$ cat config.mk
export PLATFORM = ihp-sg13g2
export DESIGN_NAME = uart_tx_arbiter_flat
export DESIGN_NICKNAME = d
export VERILOG_FILES = /design/src/rtl/uart_tx_arbiter_if.sv /design/src/rtl/uart_tx_arbiter.sv /design/src/flat_wrapper.sv
export SDC_FILE = /design/constraint.sdc
export NUM_CORES = 1
export LEC_CHECK = 0
export BUFFER_PORTS_ARGS = -buffer_cell sg13g2_buf_2
export CORE_AREA = 24 24 94 97
export CTS_CLUSTER_SIZE = 4
export DETAILED_ROUTE_END_ITERATION = 16
export DIE_AREA = 0 0 118 121
export GPL_TIMING_DRIVEN = 0
export HOLD_SLACK_MARGIN = 0.02
export PLACE_DENSITY = 0.77
export RECOVER_POWER = 50
export SLEW_MARGIN = 15
export SYNTH_ARGS = -nofsm -noshare
export SYNTH_HDL_FRONTEND = slang
export SYNTH_SLANG_ARGS = --single-unit
export TNS_END_PERCENT = 30
$ cat constraint.sdc
create_clock -name clk -period 1.1 [get_ports clk]
set_clock_uncertainty 0.1 [all_clocks]
set_input_delay 0.11 -clock clk [delete_from_list [all_inputs] [get_ports clk]]
set_output_delay 0.11 -clock clk [all_outputs]
set_load 0.02 [all_outputs]
$ cat src/rtl/uart_tx_arbiter_if.sv
// Requester byte handshake plus uart register-write and status bundle for uart_tx_arbiter.
// master = arbiter side, slave = requesters/uart side.
interface uart_tx_arbiter_if #(
  parameter int NUM_REQ = 4
);
  logic [NUM_REQ-1:0]   req_valid;
  logic [8*NUM_REQ-1:0] req_data;
  logic [NUM_REQ-1:0]   req_last;
  logic [NUM_REQ-1:0]   req_ready;
  logic [NUM_REQ-1:0]   grant;
  logic [7:0]           reg_data_out;
  logic                 spbrg_reg_wr_en;
  logic                 txsta_reg_wr_en;
  logic                 txreg_reg_wr_en;
  logic                 txif;
  logic                 trmt;
  logic                 cfg_done;
  logic                 busy;
  logic                 timeout_pulse;

  modport master (
    input  req_valid, req_data, req_last, txif, trmt,
    output req_ready, grant, reg_data_out, spbrg_reg_wr_en, txsta_reg_wr_en,
           txreg_reg_wr_en, cfg_done, busy, timeout_pulse
  );

  modport slave (
    output req_valid, req_data, req_last, txif, trmt,
    input  req_ready, grant, reg_data_out, spbrg_reg_wr_en, txsta_reg_wr_en,
           txreg_reg_wr_en, cfg_done, busy, timeout_pulse
  );
endinterface

$ cat src/rtl/uart_tx_arbiter.sv
// Packet round-robin arbiter feeding uart TXREG after an SPBRG/TXSTA setup; byte written the cycle txif&valid meet in WAIT,
// one HOLD cycle after; req_ready only to the grant while txif=1. Optional stall release: UART_TX_ARB_TIMEOUT_EN.
module uart_tx_arbiter #(
  parameter int         NUM_REQ        = 4,
  parameter logic [7:0] SPBRG_INIT     = 8'd25,
  parameter logic       BRGH_INIT      = 1'b1,
  parameter int         TIMEOUT_CYCLES = 255
) (
  input  logic              clk,
  input  logic              rst,
  uart_tx_arbiter_if.master bus
);

  localparam int IW = (NUM_REQ > 1) ? $clog2(NUM_REQ) : 1;

  typedef enum logic [2:0] {CFG_BRG, CFG_TX, ARB, WAIT, HOLD} state_t;

  state_t             state, state_nxt;
  logic [IW-1:0]      rr_ptr, rr_ptr_nxt;
  logic [IW-1:0]      gidx, gidx_nxt;
  logic [NUM_REQ-1:0] grant_q, grant_nxt;
  logic               last_q, last_nxt;
  logic               cfg_done_q, cfg_done_nxt;
  logic               arb_found;
  logic [IW-1:0]      arb_idx;
  logic               sel_valid, sel_last, txfer, tmo;
  logic [7:0]         sel_data;

  function automatic logic [IW-1:0] wrap_idx(input int v);
    int m;
    m = v % NUM_REQ;
    return m[IW-1:0];
  endfunction

  always_comb begin
    arb_found = 1'b0;
    arb_idx   = '0;
    for (int off = 0; off < NUM_REQ; off++) begin
      if (!arb_found && bus.req_valid[wrap_idx(int'(rr_ptr) + off)]) begin
        arb_found = 1'b1;
        arb_idx   = wrap_idx(int'(rr_ptr) + off);
      end
    end
  end

  assign sel_valid = bus.req_valid[gidx];
  assign sel_last  = bus.req_last[gidx];
  assign sel_data  = bus.req_data[8*int'(gidx) +: 8];
  assign txfer     = (state == WAIT) && bus.txif && sel_valid;

`ifdef UART_TX_ARB_TIMEOUT_EN
  logic [15:0] stall_cnt;
  logic        stall;

  assign stall = (state == WAIT) && bus.txif && !sel_valid;
  // Fires on the stall cycle that brings the count up to TIMEOUT_CYCLES.
  assign tmo   = stall && (stall_cnt == 16'(TIMEOUT_CYCLES - 1));

  always_ff @(posedge clk) begin
    if (rst || state != WAIT || txfer || tmo) stall_cnt <= '0;
    else if (stall)                           stall_cnt <= stall_cnt + 16'd1;
  end

  assign bus.timeout_pulse = tmo && !rst;
`else
  assign tmo               = 1'b0;
  assign bus.timeout_pulse = 1'b0;
`endif

  always_comb begin
    state_nxt    = state;
    grant_nxt    = grant_q;
    gidx_nxt     = gidx;
    rr_ptr_nxt   = rr_ptr;
    last_nxt     = last_q;
    cfg_done_nxt = cfg_done_q;
    unique case (state)
      CFG_BRG: state_nxt = CFG_TX;
      CFG_TX: begin
        state_nxt    = ARB;
        cfg_done_nxt = 1'b1;
      end
      ARB: begin
        if (arb_found) begin
          grant_nxt = {{(NUM_REQ-1){1'b0}}, 1'b1} << arb_idx;
          gidx_nxt  = arb_idx;
          state_nxt = WAIT;
        end
      end
      WAIT: begin
        if (txfer) begin
          last_nxt  = sel_last;
          state_nxt = HOLD;
        end else if (tmo) begin
          grant_nxt  = '0;
          rr_ptr_nxt = wrap_idx(int'(gidx) + 1);
          state_nxt  = ARB;
        end
      end
      HOLD: begin
        // txif is still stale high here; the uart drops it one cycle after the write.
        if (last_q) begin
          grant_nxt  = '0;
          rr_ptr_nxt = wrap_idx(int'(gidx) + 1);
          state_nxt  = ARB;
        end else begin
          state_nxt = WAIT;
        end
      end
      default: state_nxt = CFG_BRG;
    endcase
  end

  always_ff @(posedge clk) begin
    if (rst) begin
      state      <= CFG_BRG;
      grant_q    <= '0;
      gidx       <= '0;
      rr_ptr     <= '0;
      last_q     <= 1'b0;
      cfg_done_q <= 1'b0;
    end else begin
      state      <= state_nxt;
      grant_q    <= grant_nxt;
      gidx       <= gidx_nxt;
      rr_ptr     <= rr_ptr_nxt;
      last_q     <= last_nxt;
      cfg_done_q <= cfg_done_nxt;
    end
  end

  always_comb begin
    bus.spbrg_reg_wr_en = 1'b0;
    bus.txsta_reg_wr_en = 1'b0;
    bus.txreg_reg_wr_en = 1'b0;
    bus.reg_data_out    = 8'h00;
    bus.req_ready       = '0;
    if (!rst) begin
      unique case (state)
        CFG_BRG: begin
          bus.spbrg_reg_wr_en = 1'b1;
          bus.reg_data_out    = SPBRG_INIT;
        end
        CFG_TX: begin
          bus.txsta_reg_wr_en = 1'b1;
          bus.reg_data_out    = {2'b00, 1'b1, 2'b00, BRGH_INIT, 2'b00};
        end
        WAIT: begin
          if (txfer) begin
            bus.txreg_reg_wr_en = 1'b1;
            bus.reg_data_out    = sel_data;
            bus.req_ready       = grant_q;
          end
        end
        default: ;
      endcase
    end
  end

  assign bus.grant    = rst ? '0 : grant_q;
  assign bus.cfg_done = cfg_done_q && !rst;
  assign bus.busy     = rst || (|grant_q) || !bus.trmt || !bus.txif;

endmodule

$ cat src/flat_wrapper.sv
// flat-port wrapper written by rule: the top's interface ports become plain ports
module uart_tx_arbiter_flat 
#(
  parameter int         NUM_REQ        = 4,
  parameter logic [7:0] SPBRG_INIT     = 8'd25,
  parameter logic       BRGH_INIT      = 1'b1,
  parameter int         TIMEOUT_CYCLES = 255
)
  (clk, rst, bus_req_valid, bus_req_data, bus_req_last, bus_txif, bus_trmt, bus_req_ready, bus_grant, bus_reg_data_out, bus_spbrg_reg_wr_en, bus_txsta_reg_wr_en, bus_txreg_reg_wr_en, bus_cfg_done, bus_busy, bus_timeout_pulse);
  uart_tx_arbiter_if #(.NUM_REQ(NUM_REQ)) bus_i ();
  input  logic clk;
  input  logic rst;
  input wire logic [$bits(bus_i.req_valid)-1:0] bus_req_valid;
  input wire logic [$bits(bus_i.req_data)-1:0] bus_req_data;
  input wire logic [$bits(bus_i.req_last)-1:0] bus_req_last;
  input wire logic [$bits(bus_i.txif)-1:0] bus_txif;
  input wire logic [$bits(bus_i.trmt)-1:0] bus_trmt;
  output wire logic [$bits(bus_i.req_ready)-1:0] bus_req_ready;
  output wire logic [$bits(bus_i.grant)-1:0] bus_grant;
  output wire logic [$bits(bus_i.reg_data_out)-1:0] bus_reg_data_out;
  output wire logic [$bits(bus_i.spbrg_reg_wr_en)-1:0] bus_spbrg_reg_wr_en;
  output wire logic [$bits(bus_i.txsta_reg_wr_en)-1:0] bus_txsta_reg_wr_en;
  output wire logic [$bits(bus_i.txreg_reg_wr_en)-1:0] bus_txreg_reg_wr_en;
  output wire logic [$bits(bus_i.cfg_done)-1:0] bus_cfg_done;
  output wire logic [$bits(bus_i.busy)-1:0] bus_busy;
  output wire logic [$bits(bus_i.timeout_pulse)-1:0] bus_timeout_pulse;
  assign bus_i.req_valid = bus_req_valid;
  assign bus_i.req_data = bus_req_data;
  assign bus_i.req_last = bus_req_last;
  assign bus_i.txif = bus_txif;
  assign bus_i.trmt = bus_trmt;
  assign bus_req_ready = bus_i.req_ready;
  assign bus_grant = bus_i.grant;
  assign bus_reg_data_out = bus_i.reg_data_out;
  assign bus_spbrg_reg_wr_en = bus_i.spbrg_reg_wr_en;
  assign bus_txsta_reg_wr_en = bus_i.txsta_reg_wr_en;
  assign bus_txreg_reg_wr_en = bus_i.txreg_reg_wr_en;
  assign bus_cfg_done = bus_i.cfg_done;
  assign bus_busy = bus_i.busy;
  assign bus_timeout_pulse = bus_i.timeout_pulse;
  uart_tx_arbiter #(.NUM_REQ(NUM_REQ), .SPBRG_INIT(SPBRG_INIT), .BRGH_INIT(BRGH_INIT), .TIMEOUT_CYCLES(TIMEOUT_CYCLES)) u_core (.clk(clk), .rst(rst), .bus(bus_i));
endmodule
==> results of run 1 <==
## where the power goes
group          total [mW]  switching (mW)  internal, mW
clock               0.217           0.113         0.104
combinational       0.279           0.127         0.152
sequential          0.678          0.0141         0.664
total                1.17           0.254         0.920
## critical path, cell delays in order, from the launching register on
cell	delay, ps
dfrbpq_2	210
mux2_1	140
a22oi_1	110
nor4_2	210
buf_8	140
buf_8	70
a21o_1	120
buf_8	90
## final cells by class
cell class	instances	area [um2]	area share, %
multi-input combinational	91	1200	39.8
clock inverter	1	5.44	0.181
buffer	6	76.2	2.53
sequential	13	640	21.3
clock buffer	3	43.5	1.44
tie	14	102	3.37
timing repair buffer	75	898	29.8
inverter	9	49.0	1.63
## layout by cell type (no fill, tap or decap)
master    synthesis  final
buf_4             0      3
buf_1             4     12
or4_1             2      2
a21o_1            6      6
mux4_1            9      9
nor4_1            4      3
a221oi_1          1      1
nand3_1           1      1
a21oi_1           2      2
and2_2            0      1
a22oi_1           3      3
xor2_1            1      1
buf_8             2     13
nor2_2            1      2
nand3b_1          2      2
nor3_1            5      5
and2_1           12     11
nor4_2            1      2
buf_16            0      2
dfrbpq_2          0      2
and3_1            1      1
inv_1             9     10
nor2b_1           8      8
o21ai_1           7      7
nand2_1           3      3
dfrbpq_1         13     11
mux2_1            4      4
buf_2             0     54
xnor2_1           1      1
or2_1             3      3
tiehi             1     13
nand4_1           1      1
nor2_1           13     12
tielo             1      1
## kinds of logic (layout without fill, tap and decap cells)
| logic type | count (synthesis) | in the layout | synth area share (%) |
|---|---|---|---|
| flops | 13 | 13 | 32.5 |
| simple gates | 57 | 57 | 27.2 |
| buf+inv | 15 | 94 | 6.39 |
| compound gates | 19 | 19 | 10.5 |
| xor+xnor | 2 | 2 | 1.48 |
| mux | 13 | 13 | 21.2 |
| other cells | 2 | 14 | 0.741 |
## registers in the layout, indices dropped and copies added, names as in the netlist
name,count
u_core.rr_ptr,2
u_core.gidx,2
u_core.last_q,1
u_core.cfg_done_q,1
u_core.grant_q,4
u_core.state,3
## timing repair
action / 4_1_cts / 5_1_grt
pin swaps: 8 / 0
resized for setup: 23 / 4
setup buffers: 7 / 1
gates cloned: 0 / 0
setup endpoints to repair: 25 / 26
## per-layer routing
layer   global-route usage [%]  part of all wire, %
Metal5                       0                    0
Metal2                    19.6                   65
Metal4                   0.406                  6.2
Metal3                    6.44                   28
## worst max-delay path by stage
stage | start | slack, ps | to
finish | u_core.gidx[1] | -370 | bus_reg_data_out[4]
CTS | u_core.gidx[1] | -350 | bus_reg_data_out[5]
floorplan | u_core.gidx[1] | -70 | bus_reg_data_out[4]
global placement | u_core.gidx[1] | -220 | bus_reg_data_out[5]
detailed placement | u_core.gidx[1] | -420 | bus_reg_data_out[5]
global route | u_core.gidx[1] | -450 | bus_reg_data_out[5]
## metrics by stage
stage               util [%]  worst slack (ps)  area [um2]  power (mW)  instances
global route            63.6              -450        3010        1.22        212
CTS                     62.6              -351        2960        1.17        211
floorplan                  -             -72.3        2050       0.826        133
finish                  63.6              -370        3010        1.17        212
global placement        55.6              -222        2630       0.922        197
detailed placement      56.4              -416        2670       0.933        202
==> impl_metrics.ini, run 1 <==
[outcome]
status = finished with violations
violations = negative setup slack

[setup_path]
worst_ep_arrival_time_ps = 1260
r2r_slack_ps = -260
reg2regPathDepth = 7
crit_type = reg2out
rr_endpoint = u_core.grant_q[3]
start_kind = flip-flop
path_max_fanout = 3
reg2reg_from = u_core.state[2]
endpoint_kind = output port
required_ps = 890

[clock_tree]
cts_made_buffers = 3
htree_levels = 1
cts_buffer_depth = 2
clk_latency_ps = 180
cts.clk_slew.worst_paths_ps = 50
holdBufCountCts = 0
cts_tree = built
cts-root-buf = buf_4
cts_sinks = 13

[timing]
finalWorstPathRequiredPeriod_ps = 1470
slew_headroom_pct = 86.4
fmax_mhz = 680
fin_setup_tns_ps = -6070
slew_violations = 0
setup_violations = 24
fanout_violations = 0
hold_violations = 0
whs_ps = 127
rsz0062_at_grt = yes
post-route-period-util_pct = 134
layout_setup_ws_ps = -370
worst_pin_slew_ps = 342

[pwr]
power.leakage_nw = 132
vdd_drop_max_uv = 4740
power.density_mw_per_mm2 = 389

[global_routing]
grt_max_degree = 9
overflow = 0
antenna_found_initial = 0
grt_pass1_wl_um = 9090
grt_util_all_layers_pct = 6.13
grt_pass1_vias = 1219

[route]
vias_per_cell = 5.64
vias = 1196
drt_iter0_markers = 48
wl_per_cell_um = 29.2
wl_metal4_um = 381
drt_pass1_iterations = 4
wirelength_um = 6190
drt-metal2-wl_um = 4050
ant_nets = 0
drc = 0
route.metal3.wl_um = 1760

[floorplan]
start_util_pct = 41.4
die_area_mm2 = 0.0143
io_pins = 66
core_area_mm2 = 0.00474
die_h_um = 121
fp.dieW_um = 118
row_count = 18
n_tap_cell = 0

[synth]
synth.largest_area_cell = dfrbpq_1
synth_common_cells = 13 x dfrbpq_1, 13 x nor2_1, 12 x and2_1
ys_seq_area_share_pct = 32.5
synthFlopType = dfrbpq_1
synth_area_leaders = dfrbpq_1 33%, mux4_1 18%, and2_1 5.6%
synth.distinct_cells = 29
synth_area_mm2 = 0.00196
yosysTopAreaCellShare_pct = 32.5
syn_inst = 121
synth-seq-cells = 13
synth_area_per_cell_um2 = 16.2
ys_warn_count = 1

[min_path]
hold_end = u_core.grant_q[0]
hold_start = rst
hold_depth = 4
hold_path_class = in2reg

[final_layout]
syn2layout_area_growth_pct = 53.8
fin_nets = 257
fillers = 249
diodes = 0
final_layout_size_suffix_gt1_share_pct = 37.3

[placed_design]
gp_congestion = 0.479
hpwl_um = 5000
numPortBuffers = 64

[job]
cap_viol_max_count = 0
(Power assumes the default switching activity.)
==> inputs of run 2 (changes only) <==
--- a/config.mk
+++ b/config.mk
@@ -10,6 +10,7 @@
 export CTS_CLUSTER_SIZE = 4
 export DETAILED_ROUTE_END_ITERATION = 16
 export DIE_AREA = 0 0 118 121
+export GPL_ROUTABILITY_DRIVEN = 0
 export GPL_TIMING_DRIVEN = 0
 export HOLD_SLACK_MARGIN = 0.02
 export PLACE_DENSITY = 0.77
==> constraint.sdc (replaced) <==
create_clock -name clk -period 1.2 [get_ports clk]
set_clock_uncertainty 0.1 [all_clocks]
set_input_delay 0.12 -clock clk [delete_from_list [all_inputs] [get_ports clk]]
set_output_delay 0.12 -clock clk [all_outputs]
set_load 0.02 [all_outputs]
==> impl_metrics.ini, run 2 (synthesis results as in run 1) <==
[outcome]
status = finished with violations
violations = negative setup slack

[global_routing]
grt_pass1_vias = 1300
grt_pass1_wl_um = 8810
overflow = 0
grt_util_all_layers_pct = 5.74
antenna_found_initial = 0
grt_max_degree = 9

[timing]
whs_ps = 150
post-route-period-util_pct = 123
slew_violations = 0
slew_headroom_pct = 89.7
layout_setup_ws_ps = -270
rsz0062_at_grt = yes
worst_pin_slew_ps = 258
fanout_violations = 0
hold_violations = 0
finalWorstPathRequiredPeriod_ps = 1470
fmax_mhz = 680
setup_violations = 21

[clock_tree]
cts_made_buffers = 3
htree_levels = 1
clk_latency_ps = 170
cts_sinks = 13
cts_buffer_depth = 2
cts-root-buf = buf_4
cts_tree = built
cts.clk_slew.worst_paths_ps = 50

[min_path]
hold_start = rst
hold_path_class = in2reg
hold_depth = 4

[setup_path]
endpoint_kind = output port
startpoint = u_core.gidx[1]
path_max_fanout = 8
reg2regPathDepth = 7
start_kind = flip-flop
worst_ep_arrival_time_ps = 1250
crit_type = reg2out
reg2reg_from = u_core.state[2]
required_ps = 980

[final_layout]
final_layout_size_suffix_gt1_share_pct = 36.0
syn2layout_area_growth_pct = 50.3
largest_reg_flops = 4
final_common_cell = buf_2
mostFrequentLayoutCells = 54 x buf_2, 14 x buf_1, 13 x tiehi, 12 x and2_1, 12 x nor2_1
top_regs = u_core.grant_q x4, u_core.state x3
diodes = 0
regMostFlops = u_core.grant_q
stdcell_count = 211
fin_nets = 256

[floorplan]
core_area_mm2 = 0.00474
start_util_pct = 41.4
die_area_mm2 = 0.0143
n_tap_cell = 0
die_h_um = 121
row_count = 18
fp.dieW_um = 118
io_pins = 66

[placed_design]
pre_cts_slack_ps = -405
hpwl_um = 4880
numPortBuffers = 64
placed_cells = 202

[route]
wirelength_um = 5720
top_layer_used = Metal4
wl_metal4_um = 125
drc = 0
vias_per_cell = 5.44
vias = 1147
drt_pass1_iterations = 4
route.metal3.wl_um = 2890
wl_per_cell_um = 27.1
drt-metal2-wl_um = 2710
drt_iter0_markers = 40
ant_nets = 0

[pwr]
power.density_mw_per_mm2 = 359
p_total_mw = 1.06
power.leakage_nw = 134
vdd_drop_max_uv = 1730

[job]
cap_viol_max_count = 0
[run 2: cell count changes in the layout (fill, tap and decap cells not counted), sizes merged]
| cell | previous run | this run |
|---|---|---|
| buf | 84 | 83 |
[run 2: area by class of cell]
type,instances,area (um2)
Tie cell,14,102
Sequential cell,13,640
Buffer,6,76.2
Clock inverter,1,5.44
Timing Repair Buffer,74,820
Fill cell,251,1790
Clock buffer,3,43.5
Inverter,9,49.0
Multi-Input combinational cell,91,1210
[run 2: critical path, cell delays in order, from the launching register on]
cell,delay (ps)
dfrbpq_2,210
mux2_1,140
a22oi_1,120
nor4_2,210
buf_8,130
buf_16,70
a21o_1,110
buf_8,90
[run 2: metal layers]
metal   global-route usage [%]  up-vias
Metal2                    13.3      504
Metal1                       -      621
Metal4                  0.0677        0
Metal3                    10.0       22
Metal5                       0        -
[run 2: what timing repair did]
item,CTS,global route
endpoints found under the hold margin,0,0
endpoints found under the setup margin,21,25
pin swaps,8,5
hold buffers,0,0
setup buffers,9,2
resized for setup,19,5
[run 2: worst paths after layout]
| check | end | slack, ps |
|---|---|---|
| max | bus_reg_data_out[5] | -270 |
| min | u_core.grant_q[0] | 150 |
| max reg2reg | u_core.grant_q[3] | -160 |
| min reg2reg | u_core.rr_ptr[0] | 230 |
[run 2: power by group]
part	total [mW]	internal [mW]	switching, mW
clock	0.187	0.0948	0.0923
combinational	0.248	0.133	0.115
sequential	0.623	0.609	0.0137
total	1.06	0.837	0.221
[run 2: metrics by stage]
stage                     util, %  TNS [ps]  instance area (um2)
after floorplan                 -         0                 2050
after global placement       55.5     -1490                 2630
after detailed placement     56.2     -4150                 2660
after CTS                    61.7     -3730                 2920
after global routing         62.2     -5880                 2940
final                        62.2     -3820                 2940
==> inputs of run 3 (changes only) <==
--- a/config.mk
+++ b/config.mk
@@ -15,6 +15,7 @@
 export HOLD_SLACK_MARGIN = 0.02
 export PLACE_DENSITY = 0.77
 export RECOVER_POWER = 50
+export SETUP_SLACK_MARGIN = 0.2
 export SLEW_MARGIN = 15
 export SYNTH_ARGS = -nofsm -noshare
 export SYNTH_HDL_FRONTEND = slang
==> impl_metrics.ini, run 3 (synthesis results as in run 1) <==
[final_layout]
diodes = 0
top_regs = u_core.grant_q x4, u_core.state x3
regMostFlops = u_core.grant_q
fin_nets = 262
largest_reg_flops = 4
final_common_cell = buf_2
stdcell_count = 217
final_layout_size_suffix_gt1_share_pct = 39.2
syn2layout_area_growth_pct = 56.0
mostFrequentLayoutCells = 58 x buf_2, 13 x buf_1, 13 x tiehi, 12 x buf_8, 12 x nor2_1
stdcell_area_mm2 = 0.00306

[clock_tree]
cts_sinks = 13
clk_latency_ps = 180
cts-root-buf = buf_4
cts.clk_slew.worst_paths_ps = 50
cts_tree = built
holdBufCountCts = 0
htree_levels = 1
cts_made_buffers = 3
cts_buffer_depth = 2

[route]
wirelength_um = 6530
drt_iter0_markers = 70
route.metal3.wl_um = 2110
vias_per_cell = 5.66
ant_nets = 0
drt_pass1_iterations = 5
vias = 1228
drc = 0
drt-metal2-wl_um = 4050
wl_metal4_um = 357
wl_per_cell_um = 30.1

[floorplan]
io_pins = 66
die_area_mm2 = 0.0143
core_area_mm2 = 0.00474
start_util_pct = 41.4
die_h_um = 121
n_tap_cell = 0
fp.dieW_um = 118
row_count = 18

[min_path]
hold_path_class = in2reg
hold_end = u_core.grant_q[0]
hold_start = rst
hold_depth = 4

[placed_design]
numPortBuffers = 64
dpl_cell_area_mm2 = 0.00267
hpwl_um = 5270
placed_cells = 202

[setup_path]
slowest_stage = nor4_2
reg2reg_from = u_core.gidx[1]
reg2regPathDepth = 11
crit_type = reg2out
required_ps = 980
r2r_slack_ps = -260
cpPeakStageDelay_ps = 230
cp_common_cell = buf_8
worst_ep_arrival_time_ps = 1270
path_max_fanout = 8
rr_endpoint = u_core.last_q
endpoint_kind = output port
start_kind = flip-flop
worstPathCellList = mux2_1 -> a22oi_1 -> nor4_2 -> buf_8 -> buf_16 -> a21o_1 -> buf_8

[global_routing]
grt_pass1_vias = 1252
overflow = 0
grt_max_degree = 9
antenna_found_initial = 0
grt_pass1_wl_um = 9310
grt_util_all_layers_pct = 6.13

[timing]
finalWorstPathRequiredPeriod_ps = 1490
slew_headroom_pct = 85.0
setup_violations = 20
fmax_mhz = 673
worst_pin_slew_ps = 377
fanout_violations = 0
layout_setup_ws_ps = -286
rsz0062_at_grt = yes
slew_violations = 0
fin_setup_tns_ps = -4510
post-route-period-util_pct = 124
hold_violations = 0

[pwr]
vdd_drop_max_uv = 5200
power.leakage_nw = 129
power.density_mw_per_mm2 = 358

[outcome]
violations = negative setup slack
status = finished with violations

[job]
cap_viol_max_count = 0
==> run 3: worst max-delay path: cells and delay by family (launching register included) <==
| family | cells | cell delay, ps |
|---|---|---|
| flops | 1 | 210 |
| compound gates | 2 | 220 |
| buf+inv | 3 | 290 |
| simple gates | 1 | 230 |
| mux | 1 | 140 |
==> run 3: metal layers <==
layer,vias up,GRT usage (%),part of all wire (%)
Metal3,45,7.51,32
Metal5,-,0,0.21
Metal1,627,-,-
Metal2,554,18.6,62
Metal4,2,0,5.5
==> run 3: repair_timing <==
action / CTS / global route
setup endpoints to repair: 28 / 28
pin swaps: 12 / 9
gates cloned: 0 / 0
resized for setup: 21 / 6
setup buffers: 8 / 3
==> run 3: worst max-delay path by stage <==
stage                         from                  end  slack [ps]  depth (start not counted)
floorplan           u_core.gidx[1]  bus_reg_data_out[4]          20                          5
global placement    u_core.gidx[1]  bus_reg_data_out[5]        -140                          6
detailed placement  u_core.gidx[1]     bus_req_ready[0]        -340                          7
CTS                 u_core.gidx[1]  bus_reg_data_out[5]        -280                          7
global route        u_core.gidx[1]        u_core.last_q        -360                         11
finish              u_core.gidx[1]  bus_reg_data_out[5]        -290                          7
==> run 3: final cells by class <==
cell class	instances	area, um2
Fill cell	252	1680
Multi-Input combinational cell	91	1210
Timing Repair Buffer	80	933
Sequential cell	13	640
Tie cell	14	102
Buffer	6	76.2
Inverter	9	49.0
Clock buffer	3	43.5
Clock inverter	1	5.44
==> run 3: per-stage QoR <==
step	utilization (%)	power (mW)	worst slack, ps	hold WS, ps
floorplan	-	0.757	17.8	159
global placement	55.6	0.846	-136	209
detailed placement	56.4	0.860	-337	219
CTS	62.4	1.08	-278	125
global route	64.6	1.14	-363	141
finish	64.6	1.10	-286	129
==> run 3: power breakdown <==
part,internal (mW),total [mW],switching [mW]
Clock,0.0950,0.195,0.100
Combinational,0.154,0.278,0.125
Sequential,0.609,0.621,0.0129
Total,0.857,1.10,0.238
